### src/rtl/subbytes_sequencer_pkg.sv
// Shared AES SubBytes sequencing definitions.
// Holds the default S-box latency and word count, the sequencer FSM encoding and
// the helper that maps a word index to its bit offset inside the 128-bit state.
package subbytes_sequencer_pkg;

  localparam int unsigned SBOX_LAT_DEF = 6;   // pipelined S-box depth, word in to word out
  localparam int unsigned WORDS_DEF    = 8;   // 16-bit words per 128-bit state
  localparam int unsigned WORD_W       = 16;
  localparam int unsigned STATE_W      = 128;

  typedef enum logic [1:0] {
    StIdle,
    StFeed,
    StDrain,
    StDone
  } seq_state_e;

  // Bit offset of word idx; word 0 occupies bits [15:0] so byte 0 stays at [7:0].
  function automatic int unsigned word_lo(input int unsigned idx);
    return idx * WORD_W;
  endfunction

endpackage

### src/rtl/sbox_word_collector.sv
// Reassembles the words returned by the external S-box pipeline into a 128-bit state.
// Ports:
//   clk, rst   - rising-edge clock, asynchronous active-high reset
//   start      - new operation accepted this cycle; clears both counters
//   active     - sequencer is feeding or draining the S-box
//   sbox_dout  - word returned by the S-box pipeline
//   last       - the final word is being captured this cycle
//   state      - assembled SubBytes result (only meaningful once last has fired)
module sbox_word_collector
  import subbytes_sequencer_pkg::*;
#(
  parameter int unsigned SBOX_LAT = SBOX_LAT_DEF,
  parameter int unsigned WORDS    = WORDS_DEF
) (
  input  logic               clk,
  input  logic               rst,
  input  logic               start,
  input  logic               active,
  input  logic [WORD_W-1:0]  sbox_dout,
  output logic               last,
  output logic [STATE_W-1:0] state
);

  localparam int unsigned CNT_W = $clog2(WORDS + SBOX_LAT + 1);

  logic [CNT_W-1:0]   lat_q, lat_d;   // cycles since feeding began, saturates at SBOX_LAT
  logic [CNT_W-1:0]   cap_q, cap_d;   // index of the next word to capture
  logic [STATE_W-1:0] asm_q, asm_d;
  logic               capture;

  // Word j was driven on feed cycle j, so it emerges SBOX_LAT cycles later; once the
  // latency window has elapsed every active cycle delivers the next word in order.
  assign capture = active && (lat_q == CNT_W'(SBOX_LAT)) && (cap_q < CNT_W'(WORDS));
  assign last    = capture && (cap_q == CNT_W'(WORDS - 1));
  assign state   = asm_q;

  always_comb begin
    lat_d = lat_q;
    cap_d = cap_q;
    asm_d = asm_q;
    if (start) begin
      lat_d = '0;
      cap_d = '0;
    end else if (active) begin
      if (lat_q != CNT_W'(SBOX_LAT)) begin
        lat_d = lat_q + CNT_W'(1);
      end
      if (capture) begin
        asm_d[word_lo(32'(cap_q)) +: WORD_W] = sbox_dout;
        cap_d = cap_q + CNT_W'(1);
      end
    end
  end

  always_ff @(posedge clk or posedge rst) begin
    if (rst) begin
      lat_q <= '0;
      cap_q <= '0;
      asm_q <= '0;
    end else begin
      lat_q <= lat_d;
      cap_q <= cap_d;
      asm_q <= asm_d;
    end
  end

endmodule

### src/rtl/subbytes_sequencer.sv
// Sequences one 128-bit AES state through an external 16-bit pipelined S-box.
// The state is latched on accept, fed one word per cycle, and the returned words
// are collected into out_state, which is presented until the consumer takes it.
// WORDS * 16 is expected to equal 128.
// Ports:
//   clk, rst             - rising-edge clock, asynchronous active-high reset
//   in_valid/in_ready    - input handshake; in_state is the AES state (byte 0 = [7:0])
//   sbox_din             - word driven into the S-box (zero outside feeding)
//   sbox_dout            - word returned SBOX_LAT cycles after it was driven
//   out_valid/out_ready  - output handshake; out_state is SubBytes(in_state)
module subbytes_sequencer
  import subbytes_sequencer_pkg::*;
#(
  parameter int unsigned SBOX_LAT = SBOX_LAT_DEF,
  parameter int unsigned WORDS    = WORDS_DEF
) (
  input  logic               clk,
  input  logic               rst,
  input  logic               in_valid,
  output logic               in_ready,
  input  logic [STATE_W-1:0] in_state,
  output logic [WORD_W-1:0]  sbox_din,
  input  logic [WORD_W-1:0]  sbox_dout,
  output logic               out_valid,
  input  logic               out_ready,
  output logic [STATE_W-1:0] out_state
);

  localparam int unsigned CNT_W = $clog2(WORDS + SBOX_LAT + 1);

  seq_state_e         state_q, state_d;
  logic [CNT_W-1:0]   feed_q, feed_d;
  logic [STATE_W-1:0] data_q, data_d;
  logic               in_ready_q;
  logic               accept;
  logic               cap_last;
  logic               busy;

  // in_ready is registered so it stays low throughout reset and rises on the
  // first edge afterwards; it otherwise tracks state_q == StIdle exactly.
  assign in_ready  = in_ready_q;
  assign accept    = in_valid && in_ready_q;
  assign out_valid = (state_q == StDone);
  assign busy      = (state_q == StFeed) || (state_q == StDrain);

  always_comb begin
    state_d = state_q;
    feed_d  = feed_q;
    data_d  = data_q;
    unique case (state_q)
      StIdle: begin
        if (accept) begin
          state_d = StFeed;
          feed_d  = '0;
          data_d  = in_state;
        end
      end
      StFeed: begin
        feed_d = feed_q + CNT_W'(1);
        if (feed_q == CNT_W'(WORDS - 1)) begin
          // A zero-latency S-box finishes capture during the last feed cycle.
          state_d = cap_last ? StDone : StDrain;
        end
      end
      StDrain: begin
        if (cap_last) begin
          state_d = StDone;
        end
      end
      StDone: begin
        if (out_ready) begin
          state_d = StIdle;
        end
      end
      default: state_d = StIdle;
    endcase
  end

  always_comb begin
    sbox_din = '0;
    if (state_q == StFeed) begin
      sbox_din = data_q[word_lo(32'(feed_q)) +: WORD_W];
    end
  end

  always_ff @(posedge clk or posedge rst) begin
    if (rst) begin
      state_q    <= StIdle;
      feed_q     <= '0;
      data_q     <= '0;
      in_ready_q <= 1'b0;
    end else begin
      state_q    <= state_d;
      feed_q     <= feed_d;
      data_q     <= data_d;
      in_ready_q <= (state_d == StIdle);
    end
  end

  // Counters restart on accept, so words still in flight from an aborted
  // operation fall inside the latency window and are never captured.
  sbox_word_collector #(
    .SBOX_LAT (SBOX_LAT),
    .WORDS    (WORDS)
  ) u_collector (
    .clk       (clk),
    .rst       (rst),
    .start     (accept),
    .active    (busy),
    .sbox_dout (sbox_dout),
    .last      (cap_last),
    .state     (out_state)
  );

endmodule
### config.mk
export PLATFORM = asap7
export DESIGN_NAME = subbytes_sequencer
export DESIGN_NICKNAME = d
export VERILOG_FILES = /design/src/rtl/subbytes_sequencer_pkg.sv /design/src/rtl/sbox_word_collector.sv /design/src/rtl/subbytes_sequencer.sv
export SDC_FILE = /design/constraint.sdc
export NUM_CORES = 1
export LEC_CHECK = 0
export BUFFER_PORTS_ARGS = -buffer_cell BUFx2_ASAP7_75t_R
export CELL_PAD_IN_SITES_DETAIL_PLACEMENT = 0
export CELL_PAD_IN_SITES_GLOBAL_PLACEMENT = 1
export CORE_MARGIN = 2
export CORE_UTILIZATION = 46
export CORNER = BC
export CTS_CLUSTER_SIZE = 20
export DETAILED_ROUTE_END_ITERATION = 8
export PLACE_DENSITY = 0.86
export SLEW_MARGIN = 0
export SYNTH_ARGS = -nofsm -noshare
export SYNTH_HDL_FRONTEND = slang
export SYNTH_HIERARCHICAL = 1
export SYNTH_MINIMUM_KEEP_SIZE = 0
export SYNTH_SLANG_ARGS = --single-unit
### constraint.sdc
# times in ps, capacitances in fF
create_clock -name clk -period 286 [get_ports clk]
set_input_delay 14.3 -clock clk [delete_from_list [all_inputs] [get_ports clk]]
set_output_delay 14.3 -clock clk [all_outputs]
set_load 3 [all_outputs]
==> results by group, run 1 <==
Floorplanning
  • Site row count: 76
  • IO Pins: 294
  • Die Wd: 24.8 um
  • Starting Density: 0.467
  • Die Ht: 24.8 um
  • Die area: 613 um^2
  • Area of the core: 424 um^2

Setup path
  • FF-to-FF path depth: 7
  • Required @ worst endpoint: 272 ps
  • CP Capture Type: output pin
  • Worst Path Arrival: 272 ps
  • Classification of the worst setup path: reg -> out
  • Crit path launch type: register
  • Reg2reg end: data_q[44]$_DFFE_PP0P_
  • Reg2Reg Setup Slack: 39 ps
  • Reg2reg start: state_q[0]$_DFF_PP0_
  • Crit path max fanout: 43

Clock tree
  • Reg clk slew, reported paths: 14 ps
  • CTS tree: built
  • Clock tree buffer depth: 3
  • Clock sinks: 271
  • Worst skew pair latency: 73 ps
  • H-tree depth: 2
  • Clock Tree Root: BUFx4
  • CTS buffer count: 34

Global route
  • Congestion Overflow GR: 0
  • First-pass GRT wire length: 8.56 mm
  • GRT Util Overall: 0.109
  • Pin count of the biggest net entering global routing: 57
  • Number of global-route vias before repair: 15200

Hold path
  • HP Start: in_state[83]
  • Worst hold path endpoint: data_q[83]$_DFFE_PP0P_
  • Worst Hold Path Cells: 6
  • Hold Path Class: in -> reg

Synthesis
  • Synthesized area: 198 um^2
  • Syn_area_per_cell: 0.151 um^2
  • Cells after synthesis: 1315
  • Top post-synthesis cells by count: DFFASRHQNx1, INVx1, OA21x2
  • Compound-Gate Fraction of Synth Area: 0.206
  • Xor/xnor cell area share of the yosys netlist: 0.00485
  • Largest family of logic cells by synthesized area: compound AO/OA/AOI/OAI gates
  • Yosys reg bits: 271
  • Adder-cell share of the synthesized area: 0
  • Top-count cell post-synth: DFFASRHQNx1
  • Post-synth ARST share: 1.00
  • Yosys warns: 33
  • Simple-Gate Fraction of Synth Area: 0.179
  • Post-synth top area cell: DFFASRHQNx1
  • Sequential-to-total area share from yosys stat: 0.518
  • Library cells used by synthesis: 38
  • Post-synth top area share: 0.518
  • Synth Flop Type: DFFASRHQNx1
  • Area contributors post-synth: DFFASRHQNx1, OA21x2, NAND2x1

Layout
  • Sequential Area: 103 um^2
  • Share of cells above drive strength 1: 0.531
  • Post-route cell area: 283 um^2
  • Synth-to-Final Area Change: 42.7%
  • Finished Layout Cells: 2639
  • Multi-input gate area: 77.4 um^2
  • ANT cells: 0
  • FILL cells: 1859
  • Net count, final: 2612

Power
  • Total power draw: 6960 uW
  • Max VDD drop: 0.00713 V
  • Leakage: 0.142 uW
  • PD cells: 24600 nW/um^2

Placement
  • Gp weighted congestion: 0.558
  • IO buf count: 293
  • Hpwl dp: 3.83 mm
  • Dpl cells: 1956
  • Post-Place Cell Area: 229 um^2

Timing
  • Max-Slew Margin vs Limit: 0.611
  • Post-route minimum period: 286 ps
  • Final setup skew: 4.38 ps
  • Max-slew violation count: 0
  • TNS Setup: -0.0931 ps
  • Worst-margin pin slew: 125 ps
  • Hold WS: 3.29 ps
  • Max Fclk: 3.50 GHz
  • Fin. Hold Viols: 0
  • Final period util: 1.00
  • Final Worst Setup Slack: -0.0931 ps
  • Final setup viols: 1

Route
  • DRT Wirelength: 6.48 mm
  • Vias/cell: 6.91
  • DRC Markers: 0
  • WL per Instance: 2.45 um
  • M2 wire length: 1.94 mm
  • Post-DRT Antenna Nets: 0
  • Initial DRC count: 532
  • M4 wire len: 942 um
  • Vias: 18200
  • Pre-Repair DR Iteration Count: 5
  • WL M3: 3.28 mm

Outcome
  • Status: complete, but fails checks
  • Violated checks: setup timing

Run
  • Max Cap Viol: 0
[kinds of logic (layout without fill, tap and decap cells)]
kind of cell / Yosys count / after routing
AO/OA/AOI/OAI: 392 / 392
XOR/XNOR: 6 / 6
buffers and inverters: 266 / 1169
flip-flops: 271 / 271
other: 2 / 271
AND/OR/NAND/NOR: 378 / 378
[report_power, final]
group | total, uW | internal, uW | switching [uW]
clock network | 1270 | 737 | 532
registers | 2280 | 1960 | 315
logic | 3410 | 1760 | 1660
[worst max path at each step]
stage,cells after the start,from,to
floorplan,1,rst,u_collector/cap_q[0]$_DFFE_PP0P_
global placement,6,state_q[0]$_DFF_PP0_,u_collector/state[118]$_DFFE_PP0P_
detailed placement,6,state_q[0]$_DFF_PP0_,u_collector/state[118]$_DFFE_PP0P_
CTS,6,feed_q[0]$_DFFE_PP0P_,sbox_din[4]
global route,6,feed_q[0]$_DFFE_PP0P_,sbox_din[13]
finish,6,feed_q[0]$_DFFE_PP0P_,sbox_din[13]
[critical path, stage by stage (launching register included)]
cell and delay (ps):
DFFASRHQNx1 49, BUFx6f 25, AND2x2 28, AO21x1 19
AOI22x1 15, OA211x2 24, BUFx2 18
[final cells by class]
class,count,share of cell area
inverter,160,0.0252
sequential,271,0.363
multi-input combinational,776,0.274
tap,152,0.0157
clock buffer,56,0.0298
clock inverter,3,0.000773
tie,271,0.0419
timing repair buffer,950,0.250
[repair_timing]
action / in CTS / in global routing
setup buffers: 3 / 0
gates resized for setup: 3 / 8
hold endpoints to repair: 339 / 250
pin swaps: 0 / 1
setup endpoints to repair: 15 / 15
hold buffers: 404 / 217
[flip-flops by register name, indices dropped and copies added, names as in the netlist]
register	count
u_collector/state	128
state_q	2
in_ready	1
u_collector/lat_q	4
data_q	128
u_collector/cap_q	4
feed_q	4
[layer usage]
layer	up-vias	share of wire	global-route usage
M2	9711	0.30	0.235
M1	6479	-	-
M4	257	0.15	0.0365
M6	0	0	0
M5	0	0.049	0.0319
M3	1792	0.51	0.226
M7	-	0	0
[cells in the final DEF, fill, tap and decap left out, types with 3 or more instances in the layout]
cell | synthesis | layout
NOR2x1 | 8 | 8
BUFx3 | 29 | 19
AND5x1 | 26 | 26
INVx1 | 157 | 155
AND2x2 | 60 | 60
AO31x2 | 9 | 9
NAND2x1 | 150 | 150
AO21x1 | 128 | 127
AND3x1 | 50 | 50
DFFASRHQNx1 | 271 | 271
XNOR2x2 | 5 | 5
INVx3 | 2 | 7
BUFx8 | 0 | 39
OR3x1 | 4 | 4
OA21x2 | 155 | 155
OR4x2 | 2 | 3
OR5x2 | 3 | 3
TIEHIx1 | 2 | 271
BUFx6f | 9 | 13
BUFx2 | 55 | 925
BUFx4 | 0 | 5
AO21x2 | 30 | 31
AOI22x1 | 16 | 16
OR5x1 | 15 | 15
OA211x2 | 33 | 33
AND4x1 | 49 | 49
OR4x1 | 4 | 3
OAI21x1 | 18 | 18
[through the flow]
step | util | worst slack, ps
6_report | 0.667 | -0.0931
5_1_grt | 0.667 | -3.60
4_1_cts | 0.629 | 1.83
3_5_place_dp | 0.539 | 51.0
3_3_place_gp | 0.539 | 52.6
2_1_floorplan | - | 18.1
Note: power is estimated with default switching activity, not from simulation.
==> inputs of run 2 (changes only) <==
--- a/config.mk
+++ b/config.mk
@@ -17,6 +17,4 @@
 export SLEW_MARGIN = 0
 export SYNTH_ARGS = -nofsm -noshare
 export SYNTH_HDL_FRONTEND = slang
-export SYNTH_HIERARCHICAL = 1
-export SYNTH_MINIMUM_KEEP_SIZE = 0
 export SYNTH_SLANG_ARGS = --single-unit
==> run 2 against run 1 <==
Effect of this change: the run still ends with setup timing unresolved; sequential share of layout area shrank 1.2 points; worst setup slack lost 2.3 ps; sequential cell count is the same; global-route usage shrank 0.050 points; final cell count grew 1.1%; core utilization grew 0.74 points; critical path depth is the same; worst hold slack gained 0.72 ps; combinational power shrank 7.9%; clock-buffer cell count grew 3; clock power grew 8%; cell area grew 3.5%; largest cell class unchanged.
==> results by group, run 2 <==
Power
  • PD cells: 22500 nW/um^2 (-8.3%)
  • Leakage: 0.160 uW (+12%)
  • Max VDD drop: 0.0107 V (+50%)

Synthesis
  • Largest family of logic cells by synthesized area: compound AO/OA/AOI/OAI gates
  • Post-synth top area cell: DFFASRHQNx1
  • Synth Flop Type: DFFASRHQNx1
  • Yosys reg bits: 271 (unchanged)
  • Simple-Gate Fraction of Synth Area: 0.189 (+0.00991)
  • Post-synth ARST share: 1.00 (unchanged)
  • Post-synth top area share: 0.507 (-0.0111)
  • Adder-cell share of the synthesized area: 0 (unchanged)
  • Sequential-to-total area share from yosys stat: 0.507 (-0.0111)
  • Cells after synthesis: 1330 (+1.1%)
  • Xor/xnor cell area share of the yosys netlist: 0.00166 (-0.00320)
  • Yosys warns: 1 (-97%)
  • Top-count cell post-synth: DFFASRHQNx1
  • Syn_area_per_cell: 0.152 um^2 (+1.0%)
  • Library cells used by synthesis: 31 (-18%)
  • Top post-synthesis cells by count: DFFASRHQNx1, NAND2x1, OA21x2
  • Area contributors post-synth: DFFASRHQNx1, OA21x2, NAND2x1
  • Compound-Gate Fraction of Synth Area: 0.229 (+0.0234)
  • Synthesized area: 203 um^2 (+2.2%)

Route
  • Vias: 18400 (+1.0%)
  • Initial DRC count: 552 (+3.8%)
  • M4 wire len: 858 um (-8.9%)
  • Vias/cell: 6.91 (about the same)
  • DRT Wirelength: 6.32 mm (-2.4%)
  • WL per Instance: 2.37 um (-3.5%)
  • M2 wire length: 2.02 mm (+4.1%)
  • Post-DRT Antenna Nets: 0 (unchanged)
  • Pre-Repair DR Iteration Count: 4 (-1)
  • DRC Markers: 0 (unchanged)
  • WL M3: 3.08 mm (-5.9%)

Setup path
  • FF-to-FF path depth: 6 (-1)
  • Classification of the worst setup path: reg -> out
  • Slowest cell on crit path: DFFASRHQNx1
  • Worst setup path end: sbox_din[6]
  • Largest stage delay, worst path: 42 ps (-7 ps)
  • Required @ worst endpoint: 272 ps (about the same)
  • CP Capture Type: output pin
  • Reg2reg start: state_q[1]$_DFF_PP0_
  • Reg2Reg Setup Slack: 17 ps (-22 ps)
  • CP delay by family, top: buffers and inverters
  • Cell-by-cell trace of the critical path: BUFx6f > BUFx16f > NAND2x1 > AO33x2 > OA21x2 > BUFx2
  • Worst Path Arrival: 274 ps (+2 ps)
  • Crit path max fanout: 34 (-21%)
  • Critical path depth: 6 (unchanged)
  • Worst Path Buf+Inv: 3 (+1)
  • Crit path launch: feed_q[1]$_DFFE_PP0P_
  • Reg2reg end: data_q[109]$_DFFE_PP0P_
  • Crit path launch type: register

Global route
  • GRT Util Overall: 0.108 (-0.000503)
  • Number of global-route vias before repair: 15500 (+2.3%)
  • First-pass GRT wire length: 8.65 mm (+1.0%)
  • Pin count of the biggest net entering global routing: 69 (+21%)
  • Congestion Overflow GR: 0 (unchanged)

Outcome
  • Status: complete, but fails checks
  • Violated checks: setup timing

Placement
  • Post-place setup slack: 39.7 ps (-11.3 ps)
  • Hpwl dp: 3.85 mm (+0.72%)
  • Gp weighted congestion: 0.589 (+5.5%)
  • Dpl cells: 1977 (+1.1%)
  • IO buf count: 293 (unchanged)

Clock tree
  • CTS buffer count: 34 (unchanged)
  • Clock sinks: 271 (unchanged)
  • Worst skew pair latency: 72 ps (about the same)
  • Clock Tree Root: BUFx4
  • Clock tree buffer depth: 3 (unchanged)
  • H-tree depth: 2 (unchanged)
  • Reg clk slew, reported paths: 13 ps (about the same)
  • CTS tree: built

Floorplanning
  • Site row count: 77 (+1.3%)
  • IO Pins: 294 (unchanged)
  • Starting Density: 0.466 (-0.000863)
  • Die Ht: 25.0 um (+0.91%)
  • Die area: 624 um^2 (+1.8%)
  • Area of the core: 434 um^2 (+2.4%)
  • Die Wd: 25.0 um (+0.91%)

Hold path
  • Hold Path Class: in -> reg

Timing
  • Post-route minimum period: 288 ps (+2.30 ps)
  • Final period util: 1.01 (+0.00804)
  • Max-slew violation count: 0 (unchanged)
  • Final setup skew: 4.07 ps (-0.307 ps)
  • Max-Slew Margin vs Limit: 0.397 (-0.214)
  • Final setup viols: 4 (+3)
  • Worst-margin pin slew: 193 ps (+68.5 ps)
  • Final Worst Setup Slack: -2.39 ps (-2.30 ps)
  • Fin. Hold Viols: 0 (unchanged)
  • Max Fclk: 3.47 GHz (-0.80%)

Layout
  • ANT cells: 0 (unchanged)
  • Share of cells above drive strength 1: 0.547 (+0.0158)
  • Commonest non-fill, non-tap cell in the layout: BUFx2
  • Finished Core Util: 0.674 (+0.00739)
  • FILL cells: 1991 (+7.1%)
  • Finished Layout Cells: 2668 (+1.1%)
  • Most frequent cells in the layout: BUFx2, DFFASRHQNx1, TIEHIx1, NAND2x1, OA21x2
  • Net count, final: 2637 (+0.96%)
  • Synth-to-Final Area Change: 44.6%

Run
  • Max Cap Viol: 0 (unchanged)
run 2: cell count changes after synthesis, sizes merged, moves of 19 or more:
cell | before | now
AND2 | 60 | 26
AND3 | 51 | 11
AND4 | 51 | 70
AND5 | 26 | 0
AO21 | 158 | 67
AO31 | 9 | 48
AO33 | 0 | 32
NAND2 | 152 | 263
OA21 | 155 | 227
OA211 | 33 | 2
run 2: kinds of logic after synthesis:
family	count (synthesis)
compound gates	387
xor+xnor	2
buf+inv	253
flops	271
other cells	1
simple gates	416
run 2: repair_timing:
| item | in CTS | in global routing |
|---|---|---|
| resized for setup | 3 | 6 |
| gates cloned | 0 | 1 |
| endpoints found under the setup margin | 16 | 16 |
| hold buffers | 409 | 204 |
| setup buffers | 2 | 14 |
| pin swaps | 0 | 0 |
| hold endpoints to repair | 343 | 230 |
run 2: layout make-up:
| cell class | count | area (um^2) | share of cell area |
|---|---|---|---|
| flip-flops and latches | 271 | 103 | 0.351 |
| repair buffers | 962 | 72.4 | 0.247 |
| multi-input cells | 805 | 85.4 | 0.292 |
| tie cells | 271 | 11.9 | 0.0405 |
| well taps | 154 | 4.49 | 0.0153 |
| clock buffers | 59 | 9.37 | 0.0320 |
| inverters | 144 | 6.40 | 0.0219 |
| clock inverters | 2 | 0.146 | 0.000498 |
run 2: tightest hold or removal path, cell delays in order:
cell,delay [ps]
BUFx2,10
BUFx2,12
BUFx2,12
BUFx2,12
OA21x2,16
BUFx2,12
run 2: metal layers:
metal / share of wire / global-route usage / vias to the layer above
M1: - / - / 6553
M2: 0.32 / 0.248 / 10000
M3: 0.49 / 0.218 / 1562
M4: 0.14 / 0.0325 / 277
M5: 0.056 / 0.0319 / 4
M6: 0 / 0 / 0
M7: 0 / 0 / -
run 2: stage by stage:
stage               cell area [um^2]  hold slack, ps  TNS [ps]  total power (uW)
detailed placement               237            30.8         0              4570
global route                     293          -0.680     -30.5              6780
CTS                              276           -28.0    -0.349              6400
global placement                 237            30.7         0              4550
finish                           293            4.01     -3.71              6600
floorplan                        214            19.2         0              4150
run 2: report_power, final:
group	internal [uW]	leakage [uW]	total, uW	switching, uW
combinational	1650	0.121	3140	1490
sequential	1750	0.0305	2090	339
clock	831	0.00813	1370	537
total	4230	0.160	6600	2370
run 2: worst min-delay path by stage:
stage,start,to,cells past startpoint
detailed placement,in_state[38],data_q[38]$_DFFE_PP0P_,2
finish,in_state[41],data_q[41]$_DFFE_PP0P_,6
CTS,sbox_dout[4],u_collector.state[52]$_DFFE_PP0P_,3
global route,in_state[41],data_q[41]$_DFFE_PP0P_,6
floorplan,in_state[0],data_q[0]$_DFFE_PP0P_,1
global placement,in_state[54],data_q[54]$_DFFE_PP0P_,2
==> inputs of run 3 (changes only) <==
--- a/config.mk
+++ b/config.mk
@@ -5,15 +5,15 @@
 export SDC_FILE = /design/constraint.sdc
 export NUM_CORES = 1
 export LEC_CHECK = 0
-export BUFFER_PORTS_ARGS = -buffer_cell BUFx2_ASAP7_75t_R
 export CELL_PAD_IN_SITES_DETAIL_PLACEMENT = 0
 export CELL_PAD_IN_SITES_GLOBAL_PLACEMENT = 1
 export CORE_MARGIN = 2
-export CORE_UTILIZATION = 46
+export CORE_UTILIZATION = 25
 export CORNER = BC
 export CTS_CLUSTER_SIZE = 20
 export DETAILED_ROUTE_END_ITERATION = 8
-export PLACE_DENSITY = 0.86
+export DONT_BUFFER_PORTS = 1
+export PLACE_DENSITY = 0.5
 export SLEW_MARGIN = 0
 export SYNTH_ARGS = -nofsm -noshare
 export SYNTH_HDL_FRONTEND = slang
==> run 3 against run 2 <==
Effect of this change: critical path type is now reg -> reg; clock-buffer cell count down 35; wire length is 11% higher; final cell count shrank 3.7%; via count fell by 7.8%; register-to-register slack worse by 11 ps; largest cell class unchanged; clock skew increased by 2.3 ps; core utilization down 32 points; sequential share of layout area up 1.6 points; die area rose by 69%; non-clock buffer count down 172; the flow now finishes without violations.
==> results by group, run 3 (same netlist as run 2, synthesis figures left out) <==
Layout
  • Post-route cell area: 280 um^2 (-4.4%)
  • Multi-input gate area: 85.3 um^2 (-0.14%)
  • ANT cells: 0 (unchanged)
  • Most frequent cells in the layout: BUFx2, DFFASRHQNx1, TIEHIx1, NAND2x1, OA21x2
  • FILL cells: 3892 (+95%)
  • Sequential Area: 103 um^2 (unchanged)
  • Net count, final: 2449 (-7.1%)
  • Commonest non-fill, non-tap cell in the layout: BUFx2
  • Synth-to-Final Area Change: 38.2%
  • Share of cells above drive strength 1: 0.506 (-0.0413)

Setup path
  • Required @ worst endpoint: 338 ps (+66 ps)
  • Worst Path Buf+Inv: 6 (+3)
  • CP Capture Type: register
  • FF-to-FF path depth: 9 (+3)
  • Cell-by-cell trace of the critical path: BUFx3 > INVx1 > OR4x2 > BUFx6f > BUFx6f > NAND2x1 > OA21x2 > BUFx2 > BUFx2
  • Classification of the worst setup path: reg -> reg
  • Largest stage delay, worst path: 47 ps (+5 ps)
  • Critical path depth: 9 (+3)
  • CP delay by family, top: buffers and inverters
  • Crit path launch type: register
  • Reg2reg start: state_q[0]$_DFF_PP0_
  • Crit path max fanout: 33 (-2.9%)
  • Slowest cell on crit path: DFFASRHQNx1
  • Reg2reg end: data_q[91]$_DFFE_PP0P_
  • Worst setup path end: data_q[91]$_DFFE_PP0P_
  • Worst Path Arrival: 331 ps (+57 ps)
  • Reg2Reg Setup Slack: 6 ps (-11 ps)
  • Crit path launch: state_q[0]$_DFF_PP0_

Route
  • Post-DRT Antenna Nets: 0 (unchanged)
  • DRT Wirelength: 7.03 mm (+11%)
  • Vias/cell: 6.61 (-4.2%)
  • DRC Markers: 0 (unchanged)
  • WL per Instance: 2.73 um (+15%)
  • WL M3: 3.51 mm (+14%)
  • Initial DRC count: 300 (-46%)
  • M4 wire len: 746 um (-13%)
  • Pre-Repair DR Iteration Count: 4 (unchanged)
  • M2 wire length: 2.43 mm (+20%)
  • Vias: 17000 (-7.8%)

Floorplanning
  • Site row count: 104 (+35%)
  • IO Pins: 294 (unchanged)
  • Starting Density: 0.254 (-0.212)
  • Die Ht: 32.5 um (+30%)
  • Die area: 1050 um^2 (+69%)
  • Die Wd: 32.5 um (+30%)
  • Area of the core: 798 um^2 (+84%)

Hold path
  • Hold Path Class: in -> reg
  • Worst Hold Path Cells: 5 (-1)

Outcome
  • Status: finished clean

Timing
  • Final period util: 0.978 (-0.0303)
  • Post-route minimum period: 280 ps (-8.67 ps)
  • RSZ-0062 raised after global routing: no
  • Hold WS: 4.35 ps (+0.344 ps)
  • Max Fclk: 3.57 GHz (+3.1%)
  • Max-Slew Margin vs Limit: 0.274 (-0.122)
  • TNS Setup: 0 ps (+3.71 ps)
  • Max-slew violation count: 0 (unchanged)
  • Final setup viols: 0 (-4)
  • Fin. Hold Viols: 0 (unchanged)
  • Worst-margin pin slew: 232 ps (+39.2 ps)
  • Final setup skew: 6.37 ps (+2.29 ps)

Power
  • Leakage: 0.148 uW (-7.1%)
  • PD cells: 23400 nW/um^2 (+3.9%)
  • Max VDD drop: 0.00611 V (-43%)

Clock tree
  • Worst skew pair latency: 69 ps (-3 ps)
  • CTS buffer count: 18 (-47%)
  • Reg clk slew, reported paths: 14 ps (about the same)
  • Clock tree buffer depth: 3 (unchanged)
  • CTS tree: built
  • H-tree depth: 1 (-1)
  • Clock sinks: 271 (unchanged)
  • Clock Tree Root: BUFx8

Global route
  • GRT Util Overall: 0.0741 (-0.0339)
  • Congestion Overflow GR: 0 (unchanged)
  • Number of global-route vias before repair: 13700 (-12%)
  • First-pass GRT wire length: 9.42 mm (+8.9%)
  • Pin count of the biggest net entering global routing: 93 (+35%)

Placement
  • IO buf count: 0 (-100%)
  • Gp weighted congestion: 0.561 (-4.8%)
  • Hpwl dp: 4.59 mm (+19%)
  • Post-Place Cell Area: 218 um^2 (-7.9%)

Run
  • Max Cap Viol: 0 (unchanged)
## run 3: area by class of cell
cell class                 instances  share of cell area
clock buffer                      24              0.0226
sequential                       271               0.367
inverter                         144              0.0228
multi-input combinational        805               0.305
tie                              271              0.0424
tap                              261              0.0272
timing repair buffer             790               0.212
clock inverter                     3             0.00172
## run 3: worst register-to-register path, delay by kind of cell (launching register included)
family | cells | stage delay, ps
AND/OR/NAND/NOR | 2 | 66
AO/OA/AOI/OAI | 1 | 17
buffers and inverters | 6 | 135
flip-flops | 1 | 47
## run 3: through the flow
stage               total power [uW]   util  setup slack (ps)  cells
finish                          6550  0.351              6.28   2569
global route                    6790  0.351              6.60   2569
CTS                             6100  0.315             0.366   2180
detailed placement              4440  0.273              52.8   1789
global placement                4430  0.273              52.8   1789
floorplan                       4150      -              17.6   1600
## run 3: how the worst min path moves through the flow
stage,slack [ps],to,start
floorplan,19,data_q[0]$_DFFE_PP0P_,in_state[0]
global placement,6,data_q[89]$_DFFE_PP0P_,rst
detailed placement,6,data_q[89]$_DFFE_PP0P_,rst
CTS,-36,data_q[54]$_DFFE_PP0P_,in_state[54]
global route,0.5,u_collector.state[13]$_DFFE_PP0P_,sbox_dout[13]
finish,4,u_collector.state[109]$_DFFE_PP0P_,sbox_dout[13]
## run 3: power breakdown
part	leakage [uW]	switching, uW	internal (uW)
combinational	0.111	1520	1770
clock	0.00647	546	622
sequential	0.0305	344	1750
## run 3: metal layers
layer,part of all wire,track usage,vias to the layer above
M1,-,-,6159
M2,0.35,0.153,9613
M3,0.50,0.153,994
M4,0.11,0.0324,221
M5,0.047,0.0241,2
M6,0.00057,0,0
M7,0,0,-
## run 3: repair_timing
item	4_1_cts	5_1_grt
endpoints found under the hold margin	536	131
hold buffers	364	386
endpoints found under the setup margin	16	16
resized for setup	1	2
setup buffers	0	3
